### config.mk
export PLATFORM = asap7
export DESIGN_NAME = dom_gf2_share_masker_flat
export DESIGN_NICKNAME = d
export VERILOG_FILES = /design/src/rtl/dom_gf2_share_masker_if.sv /design/src/rtl/dom_gf2_share_masker.sv /design/src/flat_wrapper.sv
export SDC_FILE = /design/constraint.sdc
export NUM_CORES = 1
export LEC_CHECK = 0
export ABC_CLOCK_PERIOD_IN_PS = 380
export BUFFER_PORTS_ARGS = -buffer_cell BUFx2_ASAP7_75t_R
export CAP_MARGIN = 20
export CORE_MARGIN = 2
export CORE_UTILIZATION = 35
export CORNER = BC
export CTS_CLUSTER_SIZE = 10
export DETAILED_ROUTE_END_ITERATION = 10
export HOLD_SLACK_MARGIN = 8.0
export PLACE_DENSITY_LB_ADDON = 0.05
export SYNTH_ARGS = -nofsm -noshare
export SYNTH_HDL_FRONTEND = slang
export SYNTH_SLANG_ARGS = --single-unit
### constraint.sdc
# times in ps, capacitances in fF
create_clock -name ClkxCI -period 380 [get_ports ClkxCI]
set_input_delay 19 -clock ClkxCI [delete_from_list [all_inputs] [get_ports ClkxCI]]
set_output_delay 19 -clock ClkxCI [all_outputs]
set_load 5 [all_outputs]
### src/rtl/dom_gf2_share_masker_if.sv
// Operand, randomness and share-bundle signals between the masker and its neighbours.
// The slave modport is the masker; the master modport is the operand/RNG source plus the downstream sink.
interface dom_gf2_share_masker_if #(
   parameter int SHARES                   = 2,
   parameter int FIRST_ORDER_OPTIMIZATION = 1
);
   localparam int BLIND_NRND = (FIRST_ORDER_OPTIMIZATION != 0 && SHARES == 2) ? 1 : SHARES;
   localparam int RND_W      = 4*(SHARES-1) + SHARES*(SHARES-1) + 2*BLIND_NRND;

   logic [1:0]                   XxDI;
   logic [1:0]                   YxDI;
   logic                         InValidxSI;
   logic                         InReadyxSO;
   logic [RND_W-1:0]             RndxDI;
   logic                         RndValidxSI;
   logic                         RndReadyxSO;
   logic [2*SHARES-1:0]          _XxDO;
   logic [2*SHARES-1:0]          _YxDO;
   logic [SHARES*(SHARES-1)-1:0] _ZxDO;
   logic [2*BLIND_NRND-1:0]      _BxDO;
   logic                         OutValidxSO;
   logic                         OutReadyxSI;
   logic [15:0]                  RndCntxDO;

   modport slave (
      input  XxDI, YxDI, InValidxSI, RndxDI, RndValidxSI, OutReadyxSI,
      output InReadyxSO, RndReadyxSO, _XxDO, _YxDO, _ZxDO, _BxDO, OutValidxSO, RndCntxDO
   );

   modport master (
      output XxDI, YxDI, InValidxSI, RndxDI, RndValidxSI, OutReadyxSI,
      input  InReadyxSO, RndReadyxSO, _XxDO, _YxDO, _ZxDO, _BxDO, OutValidxSO, RndCntxDO
   );
endinterface

### src/rtl/dom_gf2_share_masker.sv
// Splits unmasked GF(2^2) operands into Boolean shares using one fresh random word per operation
// and presents shares plus Z/B randomness as a registered one-deep valid/ready bundle.
module dom_gf2_share_masker #(
   parameter int SHARES                   = 2,
   parameter int FIRST_ORDER_OPTIMIZATION = 1
) (
   input  logic                    ClkxCI,
   input  logic                    RstxBI,
   dom_gf2_share_masker_if.slave   bus
);
   localparam int BLIND_NRND = (FIRST_ORDER_OPTIMIZATION != 0 && SHARES == 2) ? 1 : SHARES;
   localparam int MASK_W     = 2*(SHARES-1);
   localparam int Z_W        = SHARES*(SHARES-1);
   localparam int B_W        = 2*BLIND_NRND;
   localparam int RND_W      = 2*MASK_W + Z_W + B_W;

   localparam logic [0:0] ST_EMPTY = 1'b0;
   localparam logic [0:0] ST_FULL  = 1'b1;

   logic [0:0]          state_q, state_d;
   logic [2*SHARES-1:0] x_q, y_q;
   logic [Z_W-1:0]      z_q;
   logic [B_W-1:0]      b_q;
   logic [15:0]         cnt_q, cnt_d;

   logic [MASK_W-1:0]   x_mask, y_mask;
   logic [Z_W-1:0]      z_rnd;
   logic [B_W-1:0]      b_rnd;
   logic [1:0]          x_share0, y_share0;
   logic [2*SHARES-1:0] x_sh, y_sh;
   logic                slot_free, fire;

   assign x_mask = bus.RndxDI[MASK_W-1:0];
   assign y_mask = bus.RndxDI[2*MASK_W-1:MASK_W];
   assign z_rnd  = bus.RndxDI[2*MASK_W+Z_W-1:2*MASK_W];
   assign b_rnd  = bus.RndxDI[RND_W-1:2*MASK_W+Z_W];

   // Share 0 absorbs every mask so that the XOR of all shares recovers the operand.
   always_comb begin
      x_share0 = bus.XxDI;
      y_share0 = bus.YxDI;
      for (int j = 0; j < SHARES-1; j++) begin
         x_share0 = x_share0 ^ x_mask[2*j +: 2];
         y_share0 = y_share0 ^ y_mask[2*j +: 2];
      end
   end

   assign x_sh[1:0] = x_share0;
   assign y_sh[1:0] = y_share0;

   genvar gi;
   generate
      for (gi = 1; gi < SHARES; gi++) begin : g_share
         assign x_sh[2*gi+1:2*gi] = x_mask[2*gi-1:2*gi-2];
         assign y_sh[2*gi+1:2*gi] = y_mask[2*gi-1:2*gi-2];
      end
   endgenerate

   // Operands and randomness are only ever taken together, so a mask is never reused or paired late.
   assign slot_free = (state_q == ST_EMPTY) || bus.OutReadyxSI;
   assign fire      = RstxBI && bus.InValidxSI && bus.RndValidxSI && slot_free;

   assign bus.InReadyxSO  = fire;
   assign bus.RndReadyxSO = fire;

   always_comb begin
      state_d = state_q;
      if (fire) begin
         state_d = ST_FULL;
      end else if (state_q == ST_FULL && bus.OutReadyxSI) begin
         state_d = ST_EMPTY;
      end
   end

   assign cnt_d = (fire && cnt_q != 16'hFFFF) ? cnt_q + 16'd1 : cnt_q;

   always_ff @(posedge ClkxCI) begin
      if (!RstxBI) begin
         state_q <= ST_EMPTY;
         x_q     <= '0;
         y_q     <= '0;
         z_q     <= '0;
         b_q     <= '0;
         cnt_q   <= '0;
      end else begin
         state_q <= state_d;
         cnt_q   <= cnt_d;
         if (fire) begin
            x_q <= x_sh;
            y_q <= y_sh;
            z_q <= z_rnd;
            b_q <= b_rnd;
         end
      end
   end

   assign bus._XxDO       = x_q;
   assign bus._YxDO       = y_q;
   assign bus._ZxDO       = z_q;
   assign bus._BxDO       = b_q;
   assign bus.OutValidxSO = (state_q == ST_FULL);
   assign bus.RndCntxDO   = cnt_q;
endmodule

### src/flat_wrapper.sv
// flat-port wrapper written by rule: the top's interface ports become plain ports
module dom_gf2_share_masker_flat 
#(
   parameter int SHARES                   = 2,
   parameter int FIRST_ORDER_OPTIMIZATION = 1
)
  (ClkxCI, RstxBI, bus_XxDI, bus_YxDI, bus_InValidxSI, bus_RndxDI, bus_RndValidxSI, bus_OutReadyxSI, bus_InReadyxSO, bus_RndReadyxSO, bus__XxDO, bus__YxDO, bus__ZxDO, bus__BxDO, bus_OutValidxSO, bus_RndCntxDO);
  dom_gf2_share_masker_if #(.SHARES(SHARES), .FIRST_ORDER_OPTIMIZATION(FIRST_ORDER_OPTIMIZATION)) bus_i ();
  input  logic ClkxCI;
  input  logic RstxBI;
  input wire logic [$bits(bus_i.XxDI)-1:0] bus_XxDI;
  input wire logic [$bits(bus_i.YxDI)-1:0] bus_YxDI;
  input wire logic [$bits(bus_i.InValidxSI)-1:0] bus_InValidxSI;
  input wire logic [$bits(bus_i.RndxDI)-1:0] bus_RndxDI;
  input wire logic [$bits(bus_i.RndValidxSI)-1:0] bus_RndValidxSI;
  input wire logic [$bits(bus_i.OutReadyxSI)-1:0] bus_OutReadyxSI;
  output wire logic [$bits(bus_i.InReadyxSO)-1:0] bus_InReadyxSO;
  output wire logic [$bits(bus_i.RndReadyxSO)-1:0] bus_RndReadyxSO;
  output wire logic [$bits(bus_i._XxDO)-1:0] bus__XxDO;
  output wire logic [$bits(bus_i._YxDO)-1:0] bus__YxDO;
  output wire logic [$bits(bus_i._ZxDO)-1:0] bus__ZxDO;
  output wire logic [$bits(bus_i._BxDO)-1:0] bus__BxDO;
  output wire logic [$bits(bus_i.OutValidxSO)-1:0] bus_OutValidxSO;
  output wire logic [$bits(bus_i.RndCntxDO)-1:0] bus_RndCntxDO;
  assign bus_i.XxDI = bus_XxDI;
  assign bus_i.YxDI = bus_YxDI;
  assign bus_i.InValidxSI = bus_InValidxSI;
  assign bus_i.RndxDI = bus_RndxDI;
  assign bus_i.RndValidxSI = bus_RndValidxSI;
  assign bus_i.OutReadyxSI = bus_OutReadyxSI;
  assign bus_InReadyxSO = bus_i.InReadyxSO;
  assign bus_RndReadyxSO = bus_i.RndReadyxSO;
  assign bus__XxDO = bus_i._XxDO;
  assign bus__YxDO = bus_i._YxDO;
  assign bus__ZxDO = bus_i._ZxDO;
  assign bus__BxDO = bus_i._BxDO;
  assign bus_OutValidxSO = bus_i.OutValidxSO;
  assign bus_RndCntxDO = bus_i.RndCntxDO;
  dom_gf2_share_masker #(.SHARES(SHARES), .FIRST_ORDER_OPTIMIZATION(FIRST_ORDER_OPTIMIZATION)) u_core (.ClkxCI(ClkxCI), .RstxBI(RstxBI), .bus(bus_i));
endmodule
-- Word level (Yosys, flattened, before mapping)
Index checks and enable logic that the tools add are counted.
W data, S select, Z words.
- register bits: 29
- bits of input ports: 17
- logic and storage cells: 20
- add/sub/neg operators: 1
- equal/unequal tests: 1
- multiplexer cells: 2
- bitwise operators: 3
- reduce and logical (&&, ||, !) cells: 7
- operators by type and width (cell ; number):
    $add A16 B1 Y16 const B ; 1
    $ne A16 B16 Y1 const B ; 1
    $logic_and A1 B1 Y1 ; 5
    $xor A2 B2 Y2 ; 2
    $mux W1 ; 2
    $reduce_bool A2 Y1 ; 1
    $logic_or A1 B1 Y1 ; 1
    $not A1 Y1 ; 1

-- Longest topological paths before layout
- word-level depth: 4
- depth in mapped cells: 5
- gate-level depth less buffers: 4

-- Least setup slack after synthesis
No wires, ideal clock.
- kind: register to register
- start: reg u_core.cnt_q[8] (netlist: u_core.bus.RndCntxDO[8])
- end: reg u_core.cnt_q[3] (netlist: u_core.bus.RndCntxDO[3])
- data arrival time: 174.3 ps
- required time: 369.9 ps
- setup slack: 195.6 ps
- stages on the path, launching flop included: 6
- period minus slack after synthesis: 184.4 ps
- cell sequence: DFFHQNx1 > OR4x1 > BUFx3 > OR4x2 > AO21x1 > OA211x2
- longest elaborated chain between the ends: 2
- ends and longest elaborated chain (what ; line ; source):
    start, declared ; dom_gf2_share_masker.sv:24 ; logic [15:0] cnt_q, cnt_d;
    start signal, assigned ; dom_gf2_share_masker.sv:87 ; cnt_q <= cnt_d;
    $ne A16 B16 Y1 ; dom_gf2_share_masker.sv:75 ; assign cnt_d = (fire && cnt_q != 16'hFFFF) ? cnt_q + 16'd1 : cnt_q;
    $logic_and A1 B1 Y1 ; dom_gf2_share_masker.sv:75 ;
No other way between the ends.
A chain may end at the register's enable or synchronous reset.

-- Worst setup path after layout
- start: reg u_core.state_q (netlist: u_core.bus.OutValidxSO)
- end: out bus_InReadyxSO
- longest elaborated chain between the ends: 3
- ends and longest elaborated chain (what ; line ; source):
    start, declared ; dom_gf2_share_masker.sv:20 ; logic [0:0] state_q, state_d;
    start signal, assigned ; dom_gf2_share_masker.sv:86 ; state_q <= state_d;
    $not A1 Y1 ; dom_gf2_share_masker.sv:60 ; assign slot_free = (state_q == ST_EMPTY) || bus.OutReadyxSI;
    $logic_or A1 B1 Y1 ; dom_gf2_share_masker.sv:60 ;
    $logic_and A1 B1 Y1 ; dom_gf2_share_masker.sv:61 ; assign fire = RstxBI && bus.InValidxSI && bus.RndValidxSI && slot_free;
    end, declared ; flat_wrapper.sv:17 ; output wire logic [$bits(bus_i.InReadyxSO)-1:0] bus_InReadyxSO;
No other way between the ends.

==> results.sh <==
export IMPL_dr_first_iter_drc_count=65
export IMPL_cp_arrival_ps=190
export IMPL_cp_max_fo=11
export IMPL_finalCriticalPeriod_ps=209
export IMPL_drc=0
export IMPL_grt_util_all_layers_pct=4.45
export IMPL_tightest_slew_ps=99.8
export IMPL_maxCapViolations=0
export IMPL_synth_top_area_share_pct=37.3
export IMPL_grt_max_degree=39
export IMPL_grt_pass1_vias=1693
export IMPL_place_port_buffers=47
export IMPL_synth_seq_area_share_pct=37.3
export IMPL_hold_path_class="in2reg"
export IMPL_clkLatencyLatePin_ps=37
export IMPL_place_gp_congestion=0.552
export IMPL_cp_data_required_time_ps=361
export IMPL_n_antenna_cell=0
export IMPL_synth_largest_area_cell="DFFHQNx1"
export IMPL_initial_core_util_pct=36.2
export IMPL_relSlewSlack_pct=68.8
export IMPL_viasPerCell=6.26
export IMPL_fmax_mhz=4790
export IMPL_final_core_util_pct=44.4
export IMPL_cts_max_path_buffers=2
export IMPL_endpoint_kind="output pin"
export IMPL_synth_area_top_cells="DFFHQNx1, OA211x2, OR3x1"
export IMPL_cts_setup_buffers=0
export IMPL_slew_violations=0
export IMPL_rows=29
export IMPL_syn_area_um2=22.7
export IMPL_grt_first_pass_wirelength_um=851
export IMPL_fillerInstances=345
export IMPL_die_area_um2=145
export IMPL_first_pass_iters=2
export IMPL_h_tree_depth=2
export IMPL_ios=48
export IMPL_fin_area_um2=27.8
export IMPL_gr_total_overflow=0
export IMPL_path_clk_slew_ps=21
export IMPL_ir_drop_mv=1.64
export IMPL_cts_sinks=29
export IMPL_cts_tree="built"
export IMPL_hold_viol=0
export IMPL_yosys_warnings=1
export IMPL_yosys_register_bits=29
export IMPL_critPathKind="reg2out"
export IMPL_nNetsFinal=243
export IMPL_status="completed"
export IMPL_setup_tns_ps=0
export IMPL_wl_per_cell_um=1.87
export IMPL_critPathLaunchType="register"
export IMPL_syn_nets=199
export IMPL_antenna_left=0
export IMPL_post_dp_hpwl_um=414
export IMPL_cellPowerDensity_nw_per_um2=8620
export IMPL_period_share_pct=54.9
export IMPL_syn_inst=182
export IMPL_leakagePower_uw=0.0171
export IMPL_syn_avg_cell_area_um2=0.125
export IMPL_vias=1783
export IMPL_drive_gt1_share_pct=41.0
export IMPL_cts_root_buffer_cell="BUFx2"
export IMPL_final_common_cell="BUFx2"
export IMPL_skew_ps=3.15
export IMPL_yosysUniqueCellTypes=28
export IMPL_cts_buffers=5
export IMPL_core_um2=62.6
export IMPL_area_growth_pct=22.6
export IMPL_fp_dieH_um=12.0
export IMPL_finalSetupViolCount=0
export IMPL_die_w_um=12.0
export IMPL_rsz0062_at_grt="no"
export IMPL_dpl_cell_area_um2=26.9
export IMPL_wl_um=533
export IMPL_layout_common_cells="BUFx2, INVx1, DFFHQNx1, OA211x2, OR3x1"
==> worst paths after layout <==
path	startpoint	depth (start not counted)	slack [ps]	end
setup / recovery	u_core.bus.OutValidxSO	4	171	bus_InReadyxSO
hold / removal	bus_InValidxSI	3	10	u_core.bus.OutValidxSO
setup reg to reg	u_core.bus.RndCntxDO[1]	4	175	u_core.bus.RndCntxDO[13]
hold reg to reg	u_core.bus.RndCntxDO[15]	1	43	u_core.bus.RndCntxDO[15]
==> kinds of logic (layout without fill, tap and decap cells) <==
family	after synthesis	count (layout)	synth area share, %
buf+inv	43	88	10.2
flops	29	29	37.3
simple gates	64	64	28.8
xor+xnor	4	4	2.83
compound gates	42	42	20.8
==> critical path, stage by stage (launching register included) <==
cell      delay [ps]
DFFHQNx1          45
OA211x2           35
NAND2x1           22
INVx2             22
BUFx2             26
==> sequential cells by signal (all words and copies together) (netlist names) <==
name / flops
u_core.bus._XxDO: 4
u_core.bus._ZxDO: 2
u_core.bus._YxDO: 4
u_core.bus.OutValidxSO: 1
u_core.bus.RndCntxDO: 16
u_core.bus._BxDO: 2
==> layer usage <==
layer	wire [um]	vias up	share of wire [%]	global-route usage, %
M4	43	23	8.1	2.35
M6	0	0	0	0
M7	0	-	0	0
M3	240	77	45	8.13
M5	20	0	3.8	1.50
M2	228	966	43	9.80
M1	-	717	-	-
==> stage by stage <==
stage / setup slack (ps) / total power [uW] / std cells / hold slack [ps]
after CTS: 170 / 241 / 285 / 8.71
after global routing: 161 / 246 / 285 / 8.37
after floorplan: 196 / 145 / 182 / 33.7
after global placement: 142 / 154 / 276 / 42.3
final: 171 / 240 / 285 / 9.72
after detailed placement: 140 / 154 / 276 / 42.9
==> synthesized netlist by cell type <==
master	instances
AND2x2	1
AND3x1	5
AND4x1	2
AND5x1	1
AO21x1	8
AOI21x1	3
BUFx2	8
BUFx3	2
BUFx6f	1
DFFHQNx1	29
INVx1	31
INVx2	1
NAND2x1	8
NAND3x1	1
NOR2x1	6
NOR3x1	3
NOR3x2	1
OA211x2	18
OA21x2	3
OA31x2	1
OAI21x1	9
OR2x2	3
OR3x1	16
OR3x4	2
OR4x1	10
OR4x2	3
OR5x1	2
XOR2x2	4
==> area by class of cell <==
type	count	area (um^2)	share of cell area (%)
clock buffer	8	0.831	2.99
inverter	32	1.41	5.09
multi-input combinational	110	11.9	42.8
timing repair buffer	48	3.50	12.6
tap	58	1.69	6.09
sequential	29	8.46	30.4
==> power by group <==
group / internal [uW] / total [uW] / leakage (uW) / switching (uW)
Sequential: 118 / 119 / 0.00476 / 1.16
Combinational: 13.5 / 30.4 / 0.0117 / 16.9
Clock: 47.9 / 89.8 / 0.000620 / 41.9
Total: 180 / 240 / 0.0171 / 60.0
==> repair_timing <==
action                    4_1_cts  5_1_grt
hold endpoints to repair        1        0
gates resized for setup         0        0
hold buffers                    1        0
(Power assumes the default switching activity.)
